### src/rtl/audio_pkg.sv
// audio_pkg: shared widths, volume constants, stereo slicing and playback states
package audio_pkg;
    localparam int DEF_DATA_W = 16;
    localparam int VOL_W = 7;
    localparam logic [VOL_W-1:0] VOL_UNITY = 7'd127;
    localparam int L_MSB = 31;
    localparam int R_MSB = 15;
    typedef enum logic [1:0] {STOP, FILL, RUN} state_t;
endpackage

### src/rtl/wav_playback_stage_if.sv
// wav_stream_if: 32-bit valid/ready stream carrying packed stereo PCM words
interface wav_stream_if;
    logic        valid;
    logic [31:0] data;
    logic        ready;
    modport master (output valid, output data, input ready);
    modport slave  (input valid, input data, output ready);
endinterface

### src/rtl/stream_fifo.sv
// stream_fifo: DEPTH x W first-word-fallthrough FIFO with full/empty/count
module stream_fifo #(
    parameter int DEPTH = 4,
    parameter int W = 32
) (
    input  logic                       clk,
    input  logic                       rst_n,
    input  logic                       push,
    input  logic                       pop,
    input  logic [W-1:0]               wdata,
    output logic [W-1:0]               rdata,
    output logic                       full,
    output logic                       empty,
    output logic [$clog2(DEPTH):0]     count
);
    localparam int AW = $clog2(DEPTH);
    logic [W-1:0]  mem [DEPTH];
    logic [AW-1:0] wr_ptr_q, wr_ptr_d, rd_ptr_q, rd_ptr_d;
    logic [AW:0]   count_q, count_d;
    logic          do_push, do_pop;
    always_comb begin
        full = count_q == (AW+1)'(DEPTH);
        empty = count_q == '0;
        do_push = push && !full;
        do_pop = pop && !empty;
        wr_ptr_d = do_push ? wr_ptr_q + AW'(1) : wr_ptr_q;
        rd_ptr_d = do_pop ? rd_ptr_q + AW'(1) : rd_ptr_q;
        count_d = count_q + (AW+1)'(do_push) - (AW+1)'(do_pop);
        rdata = mem[rd_ptr_q];
        count = count_q;
    end
    always_ff @(posedge clk or negedge rst_n) begin
        if (!rst_n) begin
            wr_ptr_q <= '0;
            rd_ptr_q <= '0;
            count_q <= '0;
        end else begin
            wr_ptr_q <= wr_ptr_d;
            rd_ptr_q <= rd_ptr_d;
            count_q <= count_d;
        end
    end
    always_ff @(posedge clk) begin
        if (do_push) mem[wr_ptr_q] <= wdata;
    end
endmodule

### src/rtl/wav_playback_stage.sv
// wav_playback_stage: buffers WAV stream words, releases one per sample tick through
// a two-stage ramped-gain pipeline, and reports underruns and volume-ramp status.
module wav_playback_stage
    import audio_pkg::*;
#(
    parameter int DEPTH = 4,
    parameter int FILL_LEVEL = 2,
    parameter int DATA_W = DEF_DATA_W
) (
    input  logic                clk_clk,
    input  logic                reset_reset_n,
    wav_stream_if.slave         in_if,
    input  logic                sample_tick,
    input  logic                play,
    input  logic                vol_set,
    input  logic [VOL_W-1:0]    vol,
    output logic                out_valid,
    output logic [DATA_W-1:0]   out_left,
    output logic [DATA_W-1:0]   out_right,
    output logic                vol_busy,
    output logic [15:0]         underrun_cnt
);
    localparam int AW = $clog2(DEPTH);
    logic [31:0]              fifo_rdata;
    logic                     full, empty, pop, underrun;
    logic [AW:0]              count;
    logic signed [DATA_W-1:0] s_l, s_r;
    state_t                   state_q, state_d;
    logic [VOL_W-1:0]         cur_vol_q, cur_vol_d, target_q, target_d;
    logic                     s1_valid_q, s1_valid_d, out_valid_q, out_valid_d, vol_busy_q, vol_busy_d;
    logic signed [DATA_W-1:0] s1_l_q, s1_l_d, s1_r_q, s1_r_d;
    logic [DATA_W-1:0]        out_left_q, out_left_d, out_right_q, out_right_d;
    logic [15:0]              underrun_cnt_q, underrun_cnt_d;

    // Arithmetic shift of the widened product rounds toward -inf; 127 is exact unity.
    function automatic logic signed [DATA_W-1:0] gain(input logic signed [DATA_W-1:0] s,
                                                      input logic [VOL_W-1:0] v);
        logic signed [DATA_W+VOL_W:0] p;
        p = (DATA_W+VOL_W+1)'(s) * (DATA_W+VOL_W+1)'(signed'({1'b0, v}));
        return v == VOL_UNITY ? s : DATA_W'(p >>> VOL_W);
    endfunction

    assign in_if.ready = !full;

    stream_fifo #(.DEPTH(DEPTH), .W(32)) u_fifo (
        .clk   (clk_clk),
        .rst_n (reset_reset_n),
        .push  (in_if.valid && !full),
        .pop   (pop),
        .wdata (in_if.data),
        .rdata (fifo_rdata),
        .full  (full),
        .empty (empty),
        .count (count)
    );

    always_comb begin
        pop = sample_tick && state_q == RUN && !empty;
        underrun = sample_tick && state_q == RUN && empty;
        s_l = pop ? signed'(fifo_rdata[L_MSB -: DATA_W]) : '0;
        s_r = pop ? signed'(fifo_rdata[R_MSB -: DATA_W]) : '0;
        state_d = !play ? STOP
                : state_q == STOP ? FILL
                : state_q == FILL && count >= (AW+1)'(FILL_LEVEL) ? RUN
                : underrun ? FILL : state_q;
        target_d = vol_set ? vol : target_q;
        cur_vol_d = !sample_tick || cur_vol_q == target_q ? cur_vol_q
                  : cur_vol_q < target_q ? cur_vol_q + VOL_W'(1) : cur_vol_q - VOL_W'(1);
        vol_busy_d = cur_vol_d != target_d;
        s1_valid_d = sample_tick;
        s1_l_d = sample_tick ? gain(s_l, cur_vol_q) : s1_l_q;
        s1_r_d = sample_tick ? gain(s_r, cur_vol_q) : s1_r_q;
        out_valid_d = s1_valid_q;
        out_left_d = s1_valid_q ? s1_l_q : out_left_q;
        out_right_d = s1_valid_q ? s1_r_q : out_right_q;
        underrun_cnt_d = underrun && underrun_cnt_q != '1 ? underrun_cnt_q + 16'd1 : underrun_cnt_q;
    end

    always_ff @(posedge clk_clk or negedge reset_reset_n) begin
        if (!reset_reset_n) begin
            state_q <= STOP;
            cur_vol_q <= '0;
            target_q <= '0;
            vol_busy_q <= 1'b0;
            s1_valid_q <= 1'b0;
            s1_l_q <= '0;
            s1_r_q <= '0;
            out_valid_q <= 1'b0;
            out_left_q <= '0;
            out_right_q <= '0;
            underrun_cnt_q <= '0;
        end else begin
            state_q <= state_d;
            cur_vol_q <= cur_vol_d;
            target_q <= target_d;
            vol_busy_q <= vol_busy_d;
            s1_valid_q <= s1_valid_d;
            s1_l_q <= s1_l_d;
            s1_r_q <= s1_r_d;
            out_valid_q <= out_valid_d;
            out_left_q <= out_left_d;
            out_right_q <= out_right_d;
            underrun_cnt_q <= underrun_cnt_d;
        end
    end

    assign out_valid = out_valid_q;
    assign out_left = out_left_q;
    assign out_right = out_right_q;
    assign vol_busy = vol_busy_q;
    assign underrun_cnt = underrun_cnt_q;
endmodule

### src/flat_wrapper.sv
// flat-port wrapper written by rule: the top's interface ports become plain ports
module wav_playback_stage_flat import audio_pkg::*;
#(
    parameter int DEPTH = 4,
    parameter int FILL_LEVEL = 2,
    parameter int DATA_W = DEF_DATA_W
)
  (clk_clk, reset_reset_n, sample_tick, play, vol_set, vol, out_valid, out_left, out_right, vol_busy, underrun_cnt, in_if_valid, in_if_data, in_if_ready);
  wav_stream_if in_if_i ();
  input  logic clk_clk;
  input  logic reset_reset_n;
  input  logic sample_tick;
  input  logic play;
  input  logic vol_set;
  input  logic [VOL_W-1:0] vol;
  output logic out_valid;
  output logic [DATA_W-1:0] out_left;
  output logic [DATA_W-1:0] out_right;
  output logic vol_busy;
  output logic [15:0] underrun_cnt;
  input wire logic [$bits(in_if_i.valid)-1:0] in_if_valid;
  input wire logic [$bits(in_if_i.data)-1:0] in_if_data;
  output wire logic [$bits(in_if_i.ready)-1:0] in_if_ready;
  assign in_if_i.valid = in_if_valid;
  assign in_if_i.data = in_if_data;
  assign in_if_ready = in_if_i.ready;
  wav_playback_stage #(.DEPTH(DEPTH), .FILL_LEVEL(FILL_LEVEL), .DATA_W(DATA_W)) u_core (.clk_clk(clk_clk), .reset_reset_n(reset_reset_n), .in_if(in_if_i), .sample_tick(sample_tick), .play(play), .vol_set(vol_set), .vol(vol), .out_valid(out_valid), .out_left(out_left), .out_right(out_right), .vol_busy(vol_busy), .underrun_cnt(underrun_cnt));
endmodule
### config.mk
export PLATFORM = ihp-sg13g2
export DESIGN_NAME = wav_playback_stage_flat
export DESIGN_NICKNAME = d
export VERILOG_FILES = /design/src/rtl/audio_pkg.sv /design/src/rtl/wav_playback_stage_if.sv /design/src/rtl/stream_fifo.sv /design/src/rtl/wav_playback_stage.sv /design/src/flat_wrapper.sv
export SDC_FILE = /design/constraint.sdc
export NUM_CORES = 1
export LEC_CHECK = 0
export BUFFER_PORTS_ARGS = -buffer_cell sg13g2_buf_4
export CELL_PAD_IN_SITES_DETAIL_PLACEMENT = 1
export CELL_PAD_IN_SITES_GLOBAL_PLACEMENT = 1
export CORE_UTILIZATION = 50
export DETAILED_ROUTE_END_ITERATION = 6
export GPL_TIMING_DRIVEN = 0
export PLACE_DENSITY_LB_ADDON = 0.2
export REMOVE_ABC_BUFFERS = 1
export SYNTH_ARGS = -nofsm -noshare
export SYNTH_HDL_FRONTEND = slang
export SYNTH_HIERARCHICAL = 1
export SYNTH_SLANG_ARGS = --single-unit
export TNS_END_PERCENT = 20
### constraint.sdc
create_clock -name clk_clk -period 4.4 [get_ports clk_clk]
set_input_delay 0.66 -clock clk_clk [delete_from_list [all_inputs] [get_ports clk_clk]]
set_output_delay 0.66 -clock clk_clk [all_outputs]
set_load 0.02 [all_outputs]
# Word-level counts from Yosys, hierarchy flattened
# Memory sizes are Yosys's and may differ from the RTL's.
# Cells that the tools add are included.
totals:
  regBits: 106
  mem_bits_rw: 128
  in_bits: 45
  out_inout_bits: 51
  wordCells: 61
  mem_count: 1
op_classes:
  addsub: 7
  n_mul: 2
  magnitude_cmp: 2
  eq_ne: 8
  n_mux: 13
  reduce_logical: 14
mem_list:
  columns: ["memory", "depth", "width", "rd", "rd_ports_with_merged_regs", "write_ports", "line", "rtl"]
  rows:
  - ["u_core.u_fifo.mem", 4, 32, 1, 0, 1, "stream_fifo.sv:17", "logic [W-1:0] mem [DEPTH];"]
ops:
  columns: ["operator", "n"]
  rows:
  - ["2-to-1 mux 16 bit", 4]
  - ["multiplier 16 x 8 -> 23 bit", 2]
  - ["2-to-1 mux 7 bit", 3]
  - ["adder 16 x 1 -> 16 bit, second input constant", 1]
  - ["!= test 16 bit, second input constant", 1]
  - ["logical AND 1 bit", 8]
  - ["2-to-1 mux 2 bit", 4]
  - ["adder 7 x 1 -> 7 bit, second input constant", 1]
  - ["== test 7 bit", 1]
  - ["== test 7 bit, second input constant", 1]
  - ["< comparator 7 bit", 1]
  - ["!= test 7 bit", 1]
  - ["subtractor 7 x 1 -> 7 bit, second input constant", 1]
  - ["adder 2 x 1 -> 2 bit, second input constant", 2]
  - ["!= test 4 x 1 -> 1 bit, second input constant", 1]
  - ["adder 3 x 1 -> 3 bit", 1]
  - ["== test 3 bit, second input constant", 1]
  - ["greater-or-equal comparator 3 x 2 -> 1 bit, second input constant", 1]
  - ["zero test 1 bit", 3]
  - ["zero test 3 bit", 1]
  - ["subtractor 3 x 1 -> 3 bit", 1]
  - ["== test 2 x 1 -> 1 bit, second input constant", 1]
  - ["== test 2 bit, second input constant", 1]
  - ["zero test 2 bit", 1]
  - ["other kinds (2)", 3]

# Depth between registers and ports, before layout
logic_depth:
  ltp_word: 7
  depth_mapped: 27
  mapped_depth_nobuf: 19

# Cells and area by module
# Netlist, hierarchy kept.
by_module_without_submodules:
  columns: ["mod", "n_inst", "cells_each", "area_each_um2", "seq_area_each_um2"]
  rows:
  - ["wav_playback_stage", 1, 2506, 29071.2, 4849.9]
  - ["stream_fifo", 1, 364, 11334.6, 6613.5]

# Worst setup path before layout
# OpenSTA, ideal clock, no wires.
synth_timing:
  kind: "input to register"
  startpoint: "input port sample_tick"
  endpoint: "register u_core.s1_l_q[13]"
  t_arrival_ns: 3.265
  t_required_ns: 4.277
  setup_slack_ns: 1.013
  cell_stages: 23
  cell_sequence: "buf_8 -> nand2b_2 -> buf_8 -> nor4_2 -> xnor2_1 -> xnor2_1 -> buf_2 -> and4_1 -> or3_1 -> buf_1 -> nand3_1 -> buf_2 -> and3_1 -> or4_1 -> a221oi_1 -> nor4_2 -> o21ai_1 -> a21oi_2 -> a21o_1 -> buf_4 -> o21ai_1 -> nand4_1 -> nand4_1"
synth_via:
  elab_chain_cells: 5
synth_rtl:
  columns: ["element", "line", "rtl"]
  rows:
  - ["start, declared", "flat_wrapper.sv:12", "input logic sample_tick;"]
  - ["logical AND 1 bit (2 in a row)", "wav_playback_stage.sv:58", "pop = sample_tick && state_q == RUN && !empty;"]
  - ["2-to-1 mux 16 bit", "wav_playback_stage.sv:60", "s_l = pop ? signed'(fifo_rdata[L_MSB -: DATA_W]) : '0;"]
  - ["multiplier 16 x 8 -> 23 bit", "wav_playback_stage.sv:39", "p = (DATA_W+VOL_W+1)'(s) * (DATA_W+VOL_W+1)'(signed'({1'b0, v}));"]
  - ["2-to-1 mux 16 bit", "wav_playback_stage.sv:40", "return v == VOL_UNITY ? s : DATA_W'(p >>> VOL_W);"]
  - ["end signal, assigned", "wav_playback_stage.sv:98", "s1_l_q <= s1_l_d;"]
  - ["end, declared", "wav_playback_stage.sv:31", "logic signed [DATA_W-1:0] s1_l_q, s1_l_d, s1_r_q, s1_r_d;"]
# Several ways; a longest one is shown, not always the timed one.
# A chain may end at the register's enable or synchronous reset.

# Worst setup path in the final report
layout_timing:
  startpoint: "input port sample_tick"
  endpoint: "register u_core.s1_r_q[14]"
layout_via:
  elab_chain_cells: 5
layout_rtl:
  columns: ["element", "line", "rtl"]
  rows:
  - ["logical AND 1 bit (2 in a row)", "wav_playback_stage.sv:58", null]
  - ["2-to-1 mux 16 bit", "wav_playback_stage.sv:61", "s_r = pop ? signed'(fifo_rdata[R_MSB -: DATA_W]) : '0;"]
  - ["multiplier 16 x 8 -> 23 bit", "wav_playback_stage.sv:39", null]
  - ["2-to-1 mux 16 bit", "wav_playback_stage.sv:40", null]
  - ["end signal, assigned", "wav_playback_stage.sv:99", "s1_r_q <= s1_r_d;"]
  - ["end, declared", "wav_playback_stage.sv:31", null]
# Several ways; a longest one is shown, not always the timed one.

==> flow_summary.ini <==
[outcome]
status = finished clean

[timing]
finalClockSkew_ns = 0.0137
fanout_violations = 0
tightest_slew_ns = 0.594
max_slew_margin_pct = 76.3
hold_viol = 0
finalCriticalPeriod_ns = 4.21
rsz0062_at_grt = yes
tns_ns = 0
slew_viol_final = 0
timing.fmax_ghz = 0.238
setup_viol = 0
period_share_pct = 95.6

[worst_setup_path]
reg2reg_depth = 26
cp.arrival_ns = 4.35
slowest_stage = nor4_1
crit_path_end_kind = flip-flop
critical_path.max_fanout = 8
startpoint_type = primary input
slowest_delay_ns = 0.25
path_cells = buf_4 > buf_2 > nor2b_2 > buf_2 > buf_2 > buf_2 > nand4_1 > a221oi_1 > buf_2 > xnor2_1 > buf_2 > a221oi_1 > nor4_1 > a22oi_1 > nor2_1 > o21ai_1 > a21oi_2 > nand4_1 > nand4_1 > a21o_1 > a21oi_1 > o21ai_1 > mux2_1 > o21ai_1
crit_type = primary input to flip-flop
crit_required_ns = 4.54
cp_common_cell = buf_2
timing.rr.end = u_core/s1_l_q[13]$_DFFE_PN0P_
r2r_slack_ns = 0.22
rr_startpoint = u_core/u_fifo/count[0]$_DFF_PN0_
crit_start = sample_tick

[die]
fp.dieArea_sq_um = 102000
ios = 96
die_x_microns = 319
core_region_area_sq_um = 79400
std_cell_rows = 74
n_tap_cell = 0
start_util_pct = 50.9
die_h_microns = 319

[yosys]
ys.flop_type = dfrbpq_1
ys_seq_area_share_pct = 28.4
syn_inst = 2870
syn_area_per_cell_sq_um = 14.1
ys_warn_count = 5
synth-seq-cells = 234
synthesis.area_sq_um = 40400
synth_cell_type_count = 43

[cts]
cts_buffer_depth = 3
cts_hold_buf = 0
h-tree-depth = 3
numClockSinks = 234
cts_buffers = 39
cts_tree = done
insertion_delay_ns = 0.28
clk_pin_slew_ns = 0.03
root_buffer = buf_16

[drt]
first_iter_violations = 1679
dr.pass1.iters = 5
drc = 0
wirelength_mm = 112
vias = 22318
wire_per_inst_microns = 35.8
vias_per_cell = 7.15
ant_nets = 0

[placement]
dp_hpwl_mm = 87.7
portBuffers = 95
placed_area_sq_um = 41300
dp_cells = 3026
gp_congestion = 0.487

[hold_path]
min_to = u_core/underrun_cnt[5]$_DFFE_PN0P_
hold_depth = 1
hold_path_class = flip-flop to flip-flop
holdCritStartpoint = u_core/underrun_cnt[5]$_DFFE_PN0P_

[grt]
grt_max_degree = 9
grt_pass1_vias = 22158
track_usage_pct = 14.0
overflow = 0
antenna_found_initial = 0
grt_pass1_wl_mm = 167

[pwr]
intPower_mw = 7.86
power_density_nw_per_um2 = 294
ir_drop_mv = 7.79
power_leakage_nw = 2120
swShare_pct = 39.1
p_seq_share_pct = 34.5
clkPwrFrac_pct = 16.2
p_sw_mw = 5.05
pwr-share-comb_pct = 49.3

[finish]
final-seq-area_sq_um = 11500
multi_input_comb_area_sq_um = 25400
fin_nets = 3167
antennaDiodeCount = 0
stdcell_count = 3123
filler_cell_count = 5529
syn_to_final_growth_pct = 8.85
drive_gt1_share_pct = 8.23
finalInstanceArea_sq_um = 44000

[flow_run]
drv_cap = 0
## metal layers
layer / routed length, microns / track usage (%) / part of all wire (%)
Metal5: 420 / 0.118 / 0.38
Metal4: 8390 / 1.41 / 7.5
Metal3: 47500 / 21.4 / 42
Metal2: 55400 / 34.5 / 50
## power by group through the flow
stage	Sequential, mW	Clock [mW]	Combinational [mW]
after floorplan	4.61	0	3.58
after global placement	4.84	0	5.02
after detailed placement	4.44	0	6.04
after CTS	4.46	2.09	6.12
after global routing	4.53	2.18	6.81
final	4.46	2.09	6.37
## sequential cells by signal, summed over array words and instances (netlist names)
name and cells:
u_core/u_fifo/mem 128, u_core/out_left 16, u_core/out_right 16, u_core/s1_l_q 16
u_core/s1_r_q 16, u_core/underrun_cnt 16, u_core/cur_vol_q 7, u_core/target_q 7
u_core/u_fifo/count 3, u_core/state_q 2, u_core/u_fifo/rd_ptr_q 2, u_core/u_fifo/wr_ptr_q 2
u_core/out_valid 1, u_core/out_valid_d 1, u_core/vol_busy 1
## logic make-up after synthesis
kind of cell | after synthesis | synth area share, %
xor+xnor | 313 | 11.2
simple gates | 1137 | 25.5
compound gates | 577 | 14.5
mux | 213 | 11.2
buf+inv | 395 | 9.19
other cells | 1 | 0.0180
flops | 234 | 28.4
## metrics by stage
stage	utilization (%)	worst slack [ns]	hold WS (ns)	power (mW)
final	55.4	0.195	0.291	12.9
after global routing	55.4	-0.0524	0.315	13.5
after CTS	54.7	0.00690	0.294	12.7
after detailed placement	52.0	-1.13	0.286	10.5
after global placement	49.6	-5.60	0.283	9.86
after floorplan	-	-1.97	0.268	8.19
## critical path: cells and delay by family
| kind | cells | cell delay (ns) |
|---|---|---|
| buffers and inverters | 7 | 1.04 |
| xor gates and xnor gates | 1 | 0.09 |
| and+or+nand+nor | 6 | 1.03 |
| AOI/OAI and AO/OA | 9 | 1.31 |
| muxes | 1 | 0.20 |
## how the worst max path moves through the flow
stage                                          to  cells past startpoint  slack, ns
global route        u_core/s1_r_q[14]$_DFFE_PN0P_                     25      -0.05
floorplan           u_core/s1_l_q[14]$_DFFE_PN0P_                     19      -1.97
global placement    u_core/s1_l_q[14]$_DFFE_PN0P_                     19      -5.60
detailed placement  u_core/s1_r_q[14]$_DFFE_PN0P_                     23      -1.13
CTS                 u_core/s1_l_q[13]$_DFFE_PN0P_                     24      0.007
finish              u_core/s1_r_q[14]$_DFFE_PN0P_                     24       0.19
## cells in the mapped netlist, drive strengths merged, types with 32 or more instances
cell      n  area, sq um
buf     333         3370
nand2   305         2220
dfrbpq  234        11500
xnor2   217         3150
o21ai   215         1950
mux2    181         3290
a21oi   178         1640
nor2    169         1230
nand3   158         1430
xor2     96         1390
nand4    83          904
and2     77          699
a21o     74          940
a22oi    72          781
nor3     71          673
inv      62          341
nor4     56          740
or2      43          390
nand2b   40          368
a221oi   38          552
nor2b    38          348
mux4     32         1220
## cell type report
type | instances | area share [%]
clock buffers | 42 | 4.33
repair buffers | 417 | 8.91
tie cells | 128 | 2.11
flip-flops and latches | 234 | 26.1
multi-input cells | 2240 | 57.8
inverters | 62 | 0.784
## cells in the final DEF (no fill, tap or decap), types with 72 or more instances in the layout
cell type	netlist	layout
nor2_1	168	168
tiehi	1	128
dfrbpq_1	234	232
a21o_1	74	74
buf_1	217	265
buf_4	21	105
nand3_1	158	158
a21oi_1	174	170
nand2_1	302	299
a22oi_1	72	72
and2_1	77	77
nand4_1	83	83
mux2_1	179	179
o21ai_1	215	215
xnor2_1	217	217
xor2_1	96	96
## what timing repair did
item                       4_1_cts  5_1_grt
setup buffers                   21       41
resized for setup               31       48
hold endpoints to repair         0        0
pin swaps                        8       26
gates cloned                     0        0
setup endpoints to repair       29       18
Note: power is estimated with default switching activity, not from simulation.
